--- config.mk ---
export PLATFORM = ihp-sg13g2
export DESIGN_NAME = proj_kmer_seq_ctrl
export DESIGN_NICKNAME = d
export VERILOG_FILES = /design/src/rtl/proj_kmer_seq_ctrl.sv
export SDC_FILE = /design/constraint.sdc
export NUM_CORES = 1
export LEC_CHECK = 0
export BUFFER_PORTS_ARGS = -buffer_cell sg13g2_buf_1
export CORE_MARGIN = 18
export CORE_UTILIZATION = 55
export CTS_CLUSTER_DIAMETER = 80
export CTS_CLUSTER_SIZE = 6
export DETAILED_ROUTE_END_ITERATION = 8
export PLACE_DENSITY = 0.9
export SYNTH_ARGS = -nofsm -noshare
export SYNTH_HDL_FRONTEND = slang
export SYNTH_SLANG_ARGS = --single-unit
--- constraint.sdc ---
create_clock -name clk -period 1.6 [get_ports clk]
set_input_delay 0.32 -clock clk [delete_from_list [all_inputs] [get_ports clk]]
set_output_delay 0.32 -clock clk [all_outputs]
set_load 0.01 [all_outputs]
--- src/rtl/proj_kmer_seq_ctrl.sv ---
// K-mer extraction sequencing controller: frames a nucleotide stream into a
// shift-enabled k-mer buffer and emits one qualified k-mer strobe per position.
package proj_pkg;
  localparam int unsigned KMER_BUFFER_BITS = 2;
  localparam int unsigned KMER_BUFFER_LEN  = 4;
endpackage

module proj_kmer_seq_ctrl #(
  parameter int unsigned DATA_BITS = proj_pkg::KMER_BUFFER_BITS,
  parameter int unsigned KMER_LEN  = proj_pkg::KMER_BUFFER_LEN,
  parameter int unsigned CNT_W     = 16
) (
  input  logic                 clk,
  input  logic                 rst_n,
  input  logic                 in_valid,
  output logic                 in_ready,
  input  logic [DATA_BITS-1:0] in_data,
  input  logic                 in_last,
  output logic                 buf_shift_en,
  output logic [DATA_BITS-1:0] buf_data,
  output logic                 buf_start_over,
  output logic                 out_valid,
  input  logic                 out_ready,
  output logic                 out_last,
  output logic [CNT_W-1:0]     out_pos,
  output logic                 short_read,
  output logic                 read_done,
  output logic [CNT_W-1:0]     read_cnt,
  output logic                 busy
);

  localparam int unsigned FILL_W = $clog2(KMER_LEN + 1);
  localparam logic [FILL_W-1:0] FILL_FULL = FILL_W'(KMER_LEN);

  typedef enum logic [1:0] {IDLE, FILL, STREAM, CLEAR} state_t;

  state_t             state_q, state_d;
  logic [FILL_W-1:0]  fill_q, fill_d;
  logic [FILL_W-1:0]  fill_inc;
  logic               out_valid_d, out_last_d, short_read_d;
  logic [CNT_W-1:0]   pos_d, read_cnt_d;
  logic               accept;

  // Stall the stream whenever a presented k-mer is not being consumed.
  always_comb begin
    in_ready = 1'b0;
    case (state_q)
      IDLE, FILL: in_ready = 1'b1;
      STREAM:     in_ready = ~out_last & (~out_valid | out_ready);
      default:    in_ready = 1'b0;
    endcase
  end

  assign accept       = in_valid & in_ready;
  assign buf_shift_en = accept;
  assign buf_data     = in_data;
  assign fill_inc     = fill_q + FILL_W'(1);

  // Next-state and next-output logic.
  always_comb begin
    state_d      = state_q;
    fill_d       = fill_q;
    out_valid_d  = out_valid;
    out_last_d   = out_last;
    pos_d        = out_pos;
    read_cnt_d   = read_cnt;
    short_read_d = 1'b0;
    case (state_q)
      IDLE: begin
        if (accept) begin
          fill_d = FILL_W'(1);
          if (in_last) begin
            state_d      = CLEAR;
            short_read_d = 1'b1;
          end else begin
            state_d = FILL;
          end
        end
      end
      FILL: begin
        if (accept) begin
          fill_d = fill_inc;
          if (fill_inc == FILL_FULL) begin
            state_d     = STREAM;
            out_valid_d = 1'b1;
            pos_d       = '0;
            out_last_d  = in_last;
          end else if (in_last) begin
            state_d      = CLEAR;
            short_read_d = 1'b1;
          end
        end
      end
      STREAM: begin
        if (accept) begin
          out_valid_d = 1'b1;
          out_last_d  = in_last;
          if (~&out_pos) pos_d = out_pos + CNT_W'(1);
        end else if (out_valid && out_ready) begin
          out_valid_d = 1'b0;
          if (out_last) state_d = CLEAR;
        end
      end
      CLEAR: begin
        state_d     = IDLE;
        read_cnt_d  = read_cnt + CNT_W'(1);
        fill_d      = '0;
        pos_d       = '0;
        out_last_d  = 1'b0;
        out_valid_d = 1'b0;
      end
      default: state_d = IDLE;
    endcase
  end

  // CLEAR-cycle pulses are registered on entry so they coincide with CLEAR.
  always_ff @(posedge clk or negedge rst_n) begin
    if (!rst_n) begin
      state_q        <= IDLE;
      fill_q         <= '0;
      out_valid      <= 1'b0;
      out_last       <= 1'b0;
      out_pos        <= '0;
      read_cnt       <= '0;
      short_read     <= 1'b0;
      read_done      <= 1'b0;
      buf_start_over <= 1'b0;
      busy           <= 1'b0;
    end else begin
      state_q        <= state_d;
      fill_q         <= fill_d;
      out_valid      <= out_valid_d;
      out_last       <= out_last_d;
      out_pos        <= pos_d;
      read_cnt       <= read_cnt_d;
      short_read     <= short_read_d;
      read_done      <= (state_d == CLEAR);
      buf_start_over <= (state_d == CLEAR);
      busy           <= (state_d != IDLE);
    end
  end

endmodule

# Word-level counts from Yosys, hierarchy flattened
# Index checks and enable logic that the tools add are counted.
dict set report word_totals {
  register_bits 42
  mem_bits_ro 0
  out_inout_bits 42
  latchBits 0
  inputBits 7
  mem_count 0
  ramBits 0
  wordCells 71
}
dict set report classes {
  n_eq_ne 11
  mux 32
  shift 0
  add_sub_neg 3
  magnitude_cmp 0
  n_reduce_logical 11
  bitwise_logic 5
  n_div 0
  n_mul 0
}
# operator n
set ops {}
lappend ops {{$mux 16} 4}
lappend ops {{$pmux 16 s3} 1}
lappend ops {{$add 16x1->16 const B} 2}
lappend ops {{$mux 2} 8}
lappend ops {{$reduce_and 16->1} 1}
lappend ops {{$mux 1} 11}
lappend ops {{$ne 2x2->1 const B} 5}
lappend ops {{$pmux 3 s3} 1}
lappend ops {{$pmux 2 s4} 1}
lappend ops {{$reduce_and 4->1} 2}
lappend ops {{$eq 2x2->1 const B} 3}
lappend ops {{$mux 3} 2}
lappend ops {{$pmux 1 s3} 2}
lappend ops {{$reduce_bool 3->1} 2}
lappend ops {{$reduce_and 5->1} 1}
lappend ops {{$pmux 1 s2} 2}
lappend ops {{$add 3x1->3 const B} 1}
lappend ops {{$eq 3x3->1 const B} 1}
lappend ops {{$ne 3x3->1 const B} 1}
lappend ops {{$reduce_and 3->1} 1}
lappend ops {{$and 1x1->1} 2}
lappend ops {{$eq 2x1->1 const B} 1}
lappend ops {{$logic_not 2->1} 1}
lappend ops {{$not 1->1} 2}
lappend ops {{other kinds (4)} 4}

# Logic depth before layout (Yosys ltp)
# Gate-level depths: netlist of the first run.
dict set report depth {
  word_depth 8
  depth_mapped 7
  mapped_depth_nobuf 5
}

# Least setup slack after synthesis of the first run
# Ideal clock, no wire load.
dict set report synth_path {
  kind {register -> register}
  startpoint {register state_q[1]}
  endpoint {register read_cnt[15]}
  required_ns 1.477
  setup_time_ns 0.123
  t_arrival_ns 1.056
  path_stages_with_launch 7
  period_less_slack_ns 1.179
  setup_slack_ns 0.421
  n_path_buf 1
  cell_sequence {dfrbpq_1 > buf_8 > nand4_1 > nor3_2 > and4_1 > nand3_1 > xnor2_1}
}
dict set report synth_between {
  elab_chain_cells 1
}
# element line_no
set synth_lines {}
lappend synth_lines {{from (decl)} 37} ;# state_t state_q, state_d;
lappend synth_lines {{from (signal assigned)} 130} ;# state_q <= state_d;
lappend synth_lines {{$eq 2x2->1} 68} ;# case (state_q)
lappend synth_lines {{to (signal assigned)} 135} ;# read_cnt <= read_cnt_d;
lappend synth_lines {{to (decl)} 28} ;# output logic [CNT_W-1:0] read_cnt,
# Every way passes these cells.
# A chain may end at the register's enable or synchronous reset.

# Worst setup path in the final report of the first run
dict set report layout_path {
  startpoint {register state_q[1]}
  endpoint {output buf_shift_en}
}
dict set report layout_between {
  elab_chain_cells 4
  word_cells_on_any_way 6
  classes_between {eq/ne (2); mux (1); bitwise (1); reduce/logical (2)}
}
# element line_no
set layout_lines {}
lappend layout_lines {{$eq 2x1->1 or $logic_not 2->1 (tied branches)} 47} ;# case (state_q)
lappend layout_lines {{$reduce_or 2->1} 47}
lappend layout_lines {{$pmux 1 s2 (*)} 47}
lappend layout_lines {{$and 1x1->1 (*)} 54} ;# assign accept = in_valid & in_ready;
lappend layout_lines {{to (decl)} 19} ;# output logic buf_shift_en,
# Every way passes the cells marked *; elsewhere a longest branch is shown, timed or not.

==> PnR_summary.wiki, run 1 <==
{| class="wikitable"
! Metric !! Value
|-
| Run status || complete, no violations
|-
| Type of element launching the critical path || flop
|-
| Mapped Avg Cell Area || approximately 17 um^2
|-
| Clk slew on worst S/H paths || 40 ps
|-
| Routability congestion estimate from global placement || a little under 0.5
|-
| Fill cell total of the finished layout || 336
|-
| Commonest register cell after synthesis || dfrbpq_1
|-
| Data required time of the worst path || between 1000 and 1500 ps
|-
| Post-detailed-route wirelength per cell || about 24 um
|-
| Combined global-route utilization of all metal layers || 7.23%
|-
| Yosys warning total || 1
|-
| Initial antenna violation count || 0
|-
| Clock tree from TritonCTS || done
|-
| Slowest cell on the critical path || dfrbpq_1
|-
| Count of antenna diodes in the layout || 0
|-
| Endpoint class of the critical path || output port
|-
| Worst-path cell chain || buf_1, buf_1, o21ai_1, and2_1, buf_1
|-
| Worst Path Max Fanout || 8
|-
| Cell count after synthesis || about 230
|-
| Total congestion overflow || 0
|-
| Register area share after synthesis || roughly 54%
|-
| Floorplan die width || about 120 um
|-
| Die span in y || around 120 um
|-
| Number of iterations in the first detailed-routing pass || 4
|-
| Proportion of synthesized area in mux cells || 0.946%
|-
| Worst vdd ir || between 0.004 and 0.005 V
|-
| Detailed Route WL || 6930 um
|-
| I/O pin count || 49
|-
| Final period demand of the worst path || between 1000 and 1500 ps
|-
| Detailed Route Iter0 Violations || 75
|-
| List of most frequent post-synthesis cells || 42 x dfrbpq_1, 23 x a21oi_1, 22 x nand2_1, 20 x o21ai_1, 17 x nor2_1
|-
| Area added between synthesis and finish || 12.9%
|-
| Area share of xor/xnor cells in the synthesized design || 6.43%
|-
| Fraction of final layout cells with drive strength greater than 1 || between 4 and 5%
|-
| HPWL after detailed placement || 5440 um
|-
| Net count after synthesis || ~240
|-
| Hold-fix buffer count after cts || 0
|-
| Clock root buffer master || buf_4
|-
| Tapcells inserted || 0
|-
| Sinks on Clock Net || 42
|-
| Crit path kind || reg -> out
|-
| Share of the synthesized area in the top cell type || a little over half
|-
| Setup slack after placement || 65.9 ps
|-
| Count of different cell masters after synthesis || 27
|-
| Post-route worst setup slack || roughly 170 ps
|-
| Die area || 14300 um^2
|-
| Kind of path behind the tightest hold check || in -> reg
|-
| Post-CTS setup buffer count || 0
|-
| Sum Neg Setup Slack || 0 ps
|-
| Fmax || ~0.7 GHz
|-
| Via count of the first global-routing pass || ~1800
|-
| Final ANT Viol Nets || 0
|-
| CP most frequent cell || buf_1
|-
| Wire length of the first global-routing pass || ~11000 um
|-
| CTS Buffer Depth || 2
|-
| Netlist area before placement || ~3800 um^2
|-
| Slew Viols, Final || 0
|-
| Final-report setup violation count || 0
|-
| Data arrival time at the worst-slack endpoint || 1110 ps
|-
| Cts bufs inserted || 9
|-
| Lkg Pwr || approximately 160 nW
|-
| Post-synthesis share of cell area spent on and, or, nand and nor gates || 21.4%
|-
| Post_cts resized || 0
|-
| Power density over the cells || between 600 and 700 nW/um^2
|-
| RSZ-0062 raised after global routing || false
|-
| # port buffers || 44
|-
| Setup clock skew after layout || ~8.5 ps
|-
| Final hold violation count || 0
|-
| Synthesized flop and latch total || 42
|-
| Dominant combinational cell family by area after synthesis || simple AND/OR/NAND/NOR gates
|-
| Share of the clock period used by the worst path || between 80 and 90%
|-
| Number of max-capacitance violations reported || 0
|-
| Via Count || ~1800
|-
| Largest stage delay on the critical path || 280 ps
|-
| Maximum level of the CTS H-tree || 3
|-
| Most common cell in the netlist || dfrbpq_1
|-
| DRC || 0
|-
| Largest net degree at the start of global routing || 9
|-
| Clock network latency to the later pin of the worst-skew pair || between 200 and 250 ps
|-
| Complex-gate fraction of the synthesized area || around an eighth
|-
| Register-to-register setup slack || 190 ps
|-
| Slew at the pin with the worst max-slew slack || about 340 ps
|-
| Starting density of the core || between 50% and 60%
|-
| Leading area contributor after synthesis || dfrbpq_1
|-
| Max-fanout violation count || 0
|-
| Number of rows in the core area || 21
|-
| Per-cell via count in the routed design || around 6.2
|-
| Floorplan Core Area || ~6600 um^2
|-
| Area contributors post-synth || dfrbpq_1 54%, a21oi_1 5.4%, xnor2_1 4.9%
|-
| Total number of nets in the final design || 297
|-
| Worst max-slew margin expressed relative to the limit || approximately 86%
|}
## sequential cells by signal (all words and copies together) (netlist names)
name / flops
busy: 1
fill_q: 3
out_last: 1
out_pos: 16
out_valid: 1
read_cnt: 16
read_done: 1
short_read: 1
state_q: 2
## layer usage
metal	global-route usage (%)	wire length (um)
Metal5	0	3
Metal3	11.5	3150
Metal2	18.2	3570
Metal4	0	208
## metrics by stage
stage                     utilization, %  total power [W]  hold WS, ps  std cells  area, um^2
after global routing                65.7          0.00299          257        294        4330
after CTS                           65.7          0.00286          268        294        4330
final                               65.7          0.00285          274        294        4330
after detailed placement            63.2          0.00241          273        279        4170
after floorplan                        -          0.00221          286        231        3840
after global placement              63.2          0.00238          269        279        4170
## final cells by class
| class | instances | area [um^2] | area share (%) |
|---|---|---|---|
| flip-flops and latches | 42 | 2060 | 47.5 |
| multi-input cells | 164 | 1610 | 37.1 |
| repair buffers | 57 | 415 | 9.59 |
| clock buffers | 9 | 131 | 3.02 |
| inverters | 16 | 87.1 | 2.01 |
| clock inverters | 6 | 32.7 | 0.754 |
## power by group
part	switching [W]	internal [W]
clock	0.000238	0.000218
combinational	0.000350	0.000211
sequential	0.000136	0.00169
total	0.000724	0.00212
## worst max-delay path, delay by kind of cell, from the launching register on
kind,cells,cell delay (ps)
simple gates,1,100
compound gates,1,100
buf+inv,3,400
flops,1,280
## cells by family after synthesis
logic type	count (synthesis)
and+or+nand+nor	92
AOI/OAI and AO/OA	53
DFF	42
buffers and inverters	25
xor gates and xnor gates	17
muxes	2
## cell usage in the layout (no fill, tap or decap), drive strengths merged
cell / netlist / layout
nor3: 5 / 5
a21oi: 23 / 23
and4: 2 / 2
nand4: 8 / 8
nand3: 10 / 10
or2: 2 / 2
and2: 7 / 7
inv: 16 / 22
nor2b: 7 / 7
nor2: 17 / 17
xnor2: 13 / 13
a22oi: 8 / 8
or3: 1 / 1
nor4: 3 / 3
nand2: 22 / 22
and3: 2 / 2
buf: 9 / 66
nand2b: 6 / 6
a21o: 1 / 1
mux2: 2 / 2
dfrbpq: 42 / 42
a221oi: 1 / 1
o21ai: 20 / 20
xor2: 4 / 4
## path summary, 6_finish.rpt
kind	from	endpoint	cells after the start
max	state_q[1]	buf_shift_en	5
min	in_last	short_read	3
max reg2reg	out_pos[8]	out_pos[0]	6
min reg2reg	read_cnt[15]	read_cnt[15]	1
max in group asynchronous	rst_n	out_pos[4]	3
min in group asynchronous	rst_n	out_pos[11]	1
Power figures use the tool's default switching activity.
==> inputs of run 2 (changes only) <==
--- a/config.mk
+++ b/config.mk
@@ -6,12 +6,13 @@
 export NUM_CORES = 1
 export LEC_CHECK = 0
 export BUFFER_PORTS_ARGS = -buffer_cell sg13g2_buf_1
+export CORE_ASPECT_RATIO = 0.6
 export CORE_MARGIN = 18
-export CORE_UTILIZATION = 55
+export CORE_UTILIZATION = 49
 export CTS_CLUSTER_DIAMETER = 80
 export CTS_CLUSTER_SIZE = 6
 export DETAILED_ROUTE_END_ITERATION = 8
-export PLACE_DENSITY = 0.9
+export PLACE_DENSITY = 0.85
 export SYNTH_ARGS = -nofsm -noshare
 export SYNTH_HDL_FRONTEND = slang
 export SYNTH_SLANG_ARGS = --single-unit
==> constraint.sdc (replaced) <==
create_clock -name clk -period 1.2 [get_ports clk]
set_input_delay 0.24 -clock clk [delete_from_list [all_inputs] [get_ports clk]]
set_output_delay 0.24 -clock clk [all_outputs]
set_load 0.01 [all_outputs]
==> run 2 against run 1 <==
Net effect:
- count of clock-buffer cells in the layout unchanged
- sequential cell count unchanged
- non-clock buffer count up 44
- combinational power up 76%
- die area up 9.9%
- global-route usage down 0.26 points
==> PnR_summary.wiki, run 2 (synthesis gave the netlist of run 1 again) <==
{| class="wikitable"
! Metric !! Value
|-
| Combined flip-flop and latch cell area || 2070 um^2 (+0.62%)
|-
| Lkg Pwr || 182 nW (+14%)
|-
| Final hold violation count || 0 (unchanged)
|-
| Leading registers by flop count || out_pos (16), read_cnt (16), fill_q (3)
|-
| Starting density of the core || 52.5% (-5.7 points)
|-
| Number of max-capacitance violations reported || 0 (unchanged)
|-
| Post-layout power || 0.00402 W (+41%)
|-
| Global-route track usage on Metal2 || 15.4% (-2.8 points)
|-
| Tapcells inserted || 0 (unchanged)
|-
| Die area || 15700 um^2 (+9.9%)
|-
| Post-route worst setup slack || 72.5 ps (-95.4 ps)
|-
| Total number of nets in the final design || 341 (+15%)
|-
| Wire length of the first global-routing pass || 12300 um (+7.9%)
|-
| Routability congestion estimate from global placement || 0.486 (-1.9%)
|-
| Share of the clock period used by the worst path || a little over nine tenths
|-
| Max-fanout violation count || 0 (unchanged)
|-
| Clock network latency to the later pin of the worst-skew pair || 240 ps (about the same)
|-
| Cts bufs inserted || 9 (unchanged)
|-
| Floorplan die width || 150 um (+26%)
|-
| Worst max-slew margin expressed relative to the limit || 92.2% (+5.8 points)
|-
| Final ANT Viol Nets || 0 (unchanged)
|-
| Sum Neg Setup Slack || 0 ps (unchanged)
|-
| Combined global-route utilization of all metal layers || 6.97% (-0.26 points)
|-
| Setup slack after placement || 23.4 ps (-42.5 ps)
|-
| Number of rows in the core area || 17 (-19%)
|-
| Via count of the first global-routing pass || 2002 (+11%)
|-
| Run status || complete, no violations
|-
| Final hold slack || 176 ps (-98.0 ps)
|-
| Per-cell via count in the routed design || 5.88 (-4.6%)
|-
| Register-to-register setup slack || 90 ps (-100 ps)
|-
| # port buffers || 44 (unchanged)
|-
| HPWL after detailed placement || 5980 um (+10%)
|-
| Maximum level of the CTS H-tree || 3 (unchanged)
|-
| Data required time of the worst path || 960 ps (-320 ps)
|-
| Count of antenna diodes in the layout || 0 (unchanged)
|-
| Clock root buffer master || buf_4
|-
| Sinks on Clock Net || 42 (unchanged)
|-
| Detailed Route WL || 7830 um (+13%)
|-
| Setup clock skew after layout || 8.03 ps (-0.473 ps)
|-
| RSZ-0062 raised after global routing || true
|-
| Initial antenna violation count || 0 (unchanged)
|-
| Type of element launching the critical path || flop
|-
| Metal3 global-route usage || 12.7% (+1.2 points)
|-
| Via Count || 1986 (+9.7%)
|-
| Kind of path behind the tightest hold check || in -> reg
|-
| Crit path kind || reg -> out
|-
| Area added between synthesis and finish || 24.6%
|-
| Final period demand of the worst path || between 1000 and 1500 ps
|-
| Fmax || 0.887 GHz
|-
| Data arrival time at the worst-slack endpoint || 890 ps (-220 ps)
|-
| Hold-fix buffer count after cts || 0 (unchanged)
|-
| Total congestion overflow || 0 (unchanged)
|-
| Clk slew on worst S/H paths || 50 ps (about the same)
|-
| Detailed Route Iter0 Violations || 77 (+2.7%)
|-
| Leading cell type in the layout, fill and taps excluded || buf_1
|-
| Fill cell total of the finished layout || 379 (+13%)
|-
| I/O pin count || 49 (unchanged)
|-
| Power density over the cells || 842 nW/um^2 (+28%)
|-
| Floorplan Core Area || 7310 um^2 (+11%)
|-
| Global-route layer with the greatest usage || Metal2
|-
| DRC || 0 (unchanged)
|-
| Slew at the pin with the worst max-slew slack || 195 ps (-146 ps)
|-
| Final-report setup violation count || 0 (unchanged)
|-
| CTS Buffer Depth || 2 (unchanged)
|-
| Number of iterations in the first detailed-routing pass || 4 (unchanged)
|-
| Largest net degree at the start of global routing || 9 (unchanged)
|-
| Metal4 track demand over resource in global routing || 0.0295% (+0.030 points)
|-
| Post-detailed-route wirelength per cell || 23.2 um (-1.7%)
|-
| Die span in y || 105 um (-13%)
|-
| Multi-input logic area || 1640 um^2 (+2.1%)
|-
| Slew Viols, Final || 0 (unchanged)
|-
| Fraction of final layout cells with drive strength greater than 1 || 11.8% (+7.8 points)
|-
| Endpoint class of the critical path || output port
|-
| Most frequent cells in the layout || 84 x buf_1, 35 x dfrbpq_1, 23 x a21oi_1
|-
| Worst Path Max Fanout || 4 (-4)
|-
| Clock tree from TritonCTS || done
|-
| Worst vdd ir || 0.0126 V (+200%)
|}
[run 2: path summary, 6_finish.rpt]
| path | from | end | cells after the start |
|---|---|---|---|
| setup / recovery | out_valid | in_ready | 5 |
| hold / removal | in_last | short_read | 3 |
| setup reg to reg | read_cnt[1] | read_cnt[12] | 6 |
| hold reg to reg | read_cnt[15] | read_cnt[15] | 1 |
| max in group asynchronous | rst_n | out_pos[1] | 2 |
| min in group asynchronous | rst_n | out_pos[5] | 1 |
[run 2: final cells by class]
type | count | area share, %
clock inverter | 6 | 0.683
sequential | 42 | 43.3
clock buffer | 9 | 2.73
timing repair buffer | 101 | 17.1
inverter | 16 | 1.82
multi-input combinational | 164 | 34.3
[run 2: metal layers]
metal	wire (um)	up-vias	part of all wire, %
Metal1	-	1037	-
Metal2	3710	897	47
Metal3	3900	52	50
Metal4	233	0	3.0
Metal5	0	-	0
[run 2: worst max-delay path, stage by stage, from the launching register on]
cell,delay (ps)
dfrbpq_2,200
nand2b_1,50
nand2b_1,60
o21ai_1,130
buf_2,110
buf_2,90
[run 2: metrics by stage]
| step | cells | util (%) | area (um^2) |
|---|---|---|---|
| after detailed placement | 306 | 60.0 | 4380 |
| after floorplan | 231 | - | 3840 |
| after CTS | 323 | 62.5 | 4570 |
| after global routing | 338 | 65.4 | 4780 |
| after global placement | 306 | 60.0 | 4380 |
| final | 338 | 65.4 | 4780 |
[run 2: repair_timing]
action,4_1_cts,5_1_grt
pin swaps,1,10
gates resized for setup,3,21
endpoints found under the setup margin,2,20
setup buffers,2,15
[run 2: power breakdown]
part | switching, W | internal (W)
Sequential | 0.000147 | 0.00227
Combinational | 0.000560 | 0.000428
Clock | 0.000330 | 0.000290
Total | 0.00104 | 0.00299
==> inputs of run 3 (changes only) <==
--- a/config.mk
+++ b/config.mk
@@ -7,7 +7,7 @@
 export LEC_CHECK = 0
 export BUFFER_PORTS_ARGS = -buffer_cell sg13g2_buf_1
 export CORE_ASPECT_RATIO = 0.6
-export CORE_MARGIN = 18
+export CORE_MARGIN = 30
 export CORE_UTILIZATION = 49
 export CTS_CLUSTER_DIAMETER = 80
 export CTS_CLUSTER_SIZE = 6
==> run 3 against run 2 <==
Net effect:
- non-clock buffer count decreased by 14
- cell area is 2.5% lower
- final cell count shrank 4.1%
- count of clock-buffer cells in the layout is the same
- critical path depth stayed put
- die area grew 43%
- first-iteration DRC count shrank 27%
- register-to-register slack got worse by 50 ps
- combinational power decreased by 2.5%
- fmax down 3.0%
==> PnR_summary.wiki, run 3 (synthesis gave the netlist of run 1 again) <==
{| class="wikitable"
! Metric !! Value
|-
| Run status || complete, no violations
|-
| Sum Neg Setup Slack || 0 ps (unchanged)
|-
| Fmax || 0.860 GHz (-3.0%)
|-
| Maximum level of the CTS H-tree || 3 (unchanged)
|-
| Kind of path behind the tightest hold check || in -> reg
|-
| Floorplan Core Area || 7740 um^2 (+5.9%)
|-
| Metal4 track demand over resource in global routing || 0% (-0.030 points)
|-
| Wire length of the first global-routing pass || 11900 um (-3.5%)
|-
| Detail Route Metal4 WL || 217 um (-6.9%)
|-
| CTS Buffer Depth || 2 (unchanged)
|-
| Global-route track usage on Metal2 || 11.2% (-4.2 points)
|-
| Endpoint class of the critical path || flop
|-
| Lkg Pwr || 215 nW (+18%)
|-
| Final-report setup violation count || 0 (unchanged)
|-
| Total congestion overflow || 0 (unchanged)
|-
| Cell count after placement || 298 (-2.6%)
|-
| Post-detailed-route wirelength per cell || 24.6 um (+6.2%)
|-
| Max-fanout violation count || 0 (unchanged)
|-
| Die span in y || 129 um (+23%)
|-
| # port buffers || 44 (unchanged)
|-
| Kind of cell adding the most delay to the critical path || simple AND/OR/NAND/NOR gates
|-
| Detailed Route WL || 7980 um (+1.8%)
|-
| Worst Path Max Fanout || 5 (+1)
|-
| Count of antenna diodes in the layout || 0 (unchanged)
|-
| Type of element launching the critical path || flop
|-
| RSZ-0062 raised after global routing || true
|-
| Final hold violation count || 0 (unchanged)
|-
| DRC || 0 (unchanged)
|-
| Via Count || 1901 (-4.3%)
|-
| Leading cell type in the layout, fill and taps excluded || buf_1
|-
| Area added between synthesis and finish || 21.6%
|-
| Worst-path cell chain || nand4_1, or3_1, nor3_1, a22oi_1, o21ai_1
|-
| Largest net degree at the start of global routing || 9 (unchanged)
|-
| Worst vdd ir || 0.0140 V (+11%)
|-
| Combined global-route utilization of all metal layers || 4.70% (-2.3 points)
|-
| Most frequent cells in the layout || 77 x buf_1, 36 x dfrbpq_1, 23 x a21oi_1
|-
| Slew Viols, Final || 0 (unchanged)
|-
| Via count of the first global-routing pass || 1810 (-9.6%)
|-
| Fill cell total of the finished layout || 413 (+9.0%)
|-
| Clock tree from TritonCTS || done
|-
| Tapcells inserted || 0 (unchanged)
|-
| Metal3 layer wire length in the routed design || 3720 um (-4.5%)
|-
| Global-route layer with the greatest usage || Metal2
|-
| Power density over the cells || 854 nW/um^2 (+1.5%)
|-
| Per-cell via count in the routed design || 5.87 (-0.14%)
|-
| Hold-fix buffer count after cts || 0 (unchanged)
|-
| Crit path kind || reg -> reg
|-
| Metal2 Routed Length || 4040 um (+9.0%)
|-
| Sinks on Clock Net || 42 (unchanged)
|-
| Slew at the pin with the worst max-slew slack || 294 ps (+99.4 ps)
|-
| Setup clock skew after layout || 5.27 ps (-2.75 ps)
|-
| Final period demand of the worst path || 1160 ps (+35.4 ps)
|-
| Floorplan die width || 174 um (+16%)
|-
| Bufs and invs on worst path || 0 (-2)
|-
| Die area || 22400 um^2 (+43%)
|-
| Final standard cell count with taps included and fillers excluded || 324 (-4.1%)
|-
| Starting density of the core || 49.6% (-2.9 points)
|-
| Detailed Route Iter0 Violations || 56 (-27%)
|-
| Number of iterations in the first detailed-routing pass || 4 (unchanged)
|-
| Slowest cell on the critical path || nand4_1
|-
| Number of rows in the core area || 18 (+1)
|-
| Post-layout power || 0.00398 W (-1.0%)
|-
| Total number of nets in the final design || 327 (-4.1%)
|-
| Metal3 global-route usage || 8.00% (-4.7 points)
|-
| Leading registers by flop count || out_pos (16), read_cnt (16), fill_q (3)
|-
| HPWL after detailed placement || 6230 um (+4.2%)
|-
| Fraction of final layout cells with drive strength greater than 1 || 10.2% (-1.6 points)
|-
| Routability congestion estimate from global placement || 0.523 (+7.5%)
|-
| Clk slew on worst S/H paths || 40 ps (about the same)
|-
| Clock root buffer master || buf_4
|-
| Data arrival time at the worst-slack endpoint || 1270 ps (+380 ps)
|-
| Largest stage delay on the critical path || 300 ps (+100 ps)
|-
| Worst max-slew margin expressed relative to the limit || 88.3% (-4.0 points)
|-
| Initial antenna violation count || 0 (unchanged)
|-
| Cts bufs inserted || 9 (unchanged)
|-
| Clock network latency to the later pin of the worst-skew pair || 240 ps (about the same)
|-
| Data required time of the worst path || 1310 ps (+350 ps)
|-
| I/O pin count || 49 (unchanged)
|-
| Number of max-capacitance violations reported || 0 (unchanged)
|-
| Share of the clock period used by the worst path || 96.9% (+2.9 points)
|-
| Final ANT Viol Nets || 0 (unchanged)
|}
[run 3: changes by cell type in the layout (fill, tap and decap cells not counted), sizes merged]
cell  previous run  this run
buf            110        96
[run 3: layout make-up]
type	count	area (um^2)	share of cell area, %
Inverter	16	87.1	1.87
Sequential cell	42	2070	44.3
Timing Repair Buffer	87	689	14.8
Multi-Input combinational cell	164	1660	35.5
Clock buffer	9	131	2.80
Clock inverter	6	32.7	0.700
[run 3: routing by layer]
layer | part of all wire [%] | vias up
Metal3 | 47 | 50
Metal2 | 51 | 840
Metal1 | - | 1011
Metal5 | 0 | -
Metal4 | 2.7 | 0
[run 3: path summary, 6_finish.rpt]
kind	start	endpoint	slack [ps]	depth (start not counted)
min reg2reg	read_cnt[10]	read_cnt[10]	290	1
max reg2reg	out_pos[5]	out_pos[12]	40	5
max	out_pos[5]	out_pos[12]	40	5
min	in_last	short_read	190	3
min in group asynchronous	rst_n	out_pos[10]	310	1
max in group asynchronous	rst_n	read_cnt[15]	600	2
[run 3: metrics by stage]
step / hold slack (ps) / area [um^2] / utilization (%) / setup WS (ps)
3_5_place_dp: 272 / 4330 / 55.9 / -55.7
5_1_grt: 170 / 4660 / 60.3 / -28.7
4_1_cts: 173 / 4520 / 58.3 / 9.72
3_3_place_gp: 268 / 4330 / 55.9 / 21.1
2_1_floorplan: 286 / 3840 / - / 20.9
6_report: 190 / 4660 / 60.3 / 37.1
[run 3: timing repair]
item,CTS,global route
setup buffers,2,9
pin swaps,1,9
endpoints found under the setup margin,1,25
gates resized for setup,3,18
[run 3: worst register-to-register path: stages (launching register included)]
cell and delay (ps):
dfrbpq_1 240, nand4_1 300, or3_1 250, nor3_1 110, a22oi_1 100, o21ai_1 50
[run 3: power breakdown]
group | internal, W | switching [W]
Combinational | 0.000404 | 0.000559
Sequential | 0.00227 | 0.000147
Clock | 0.000290 | 0.000317
Total | 0.00296 | 0.00102
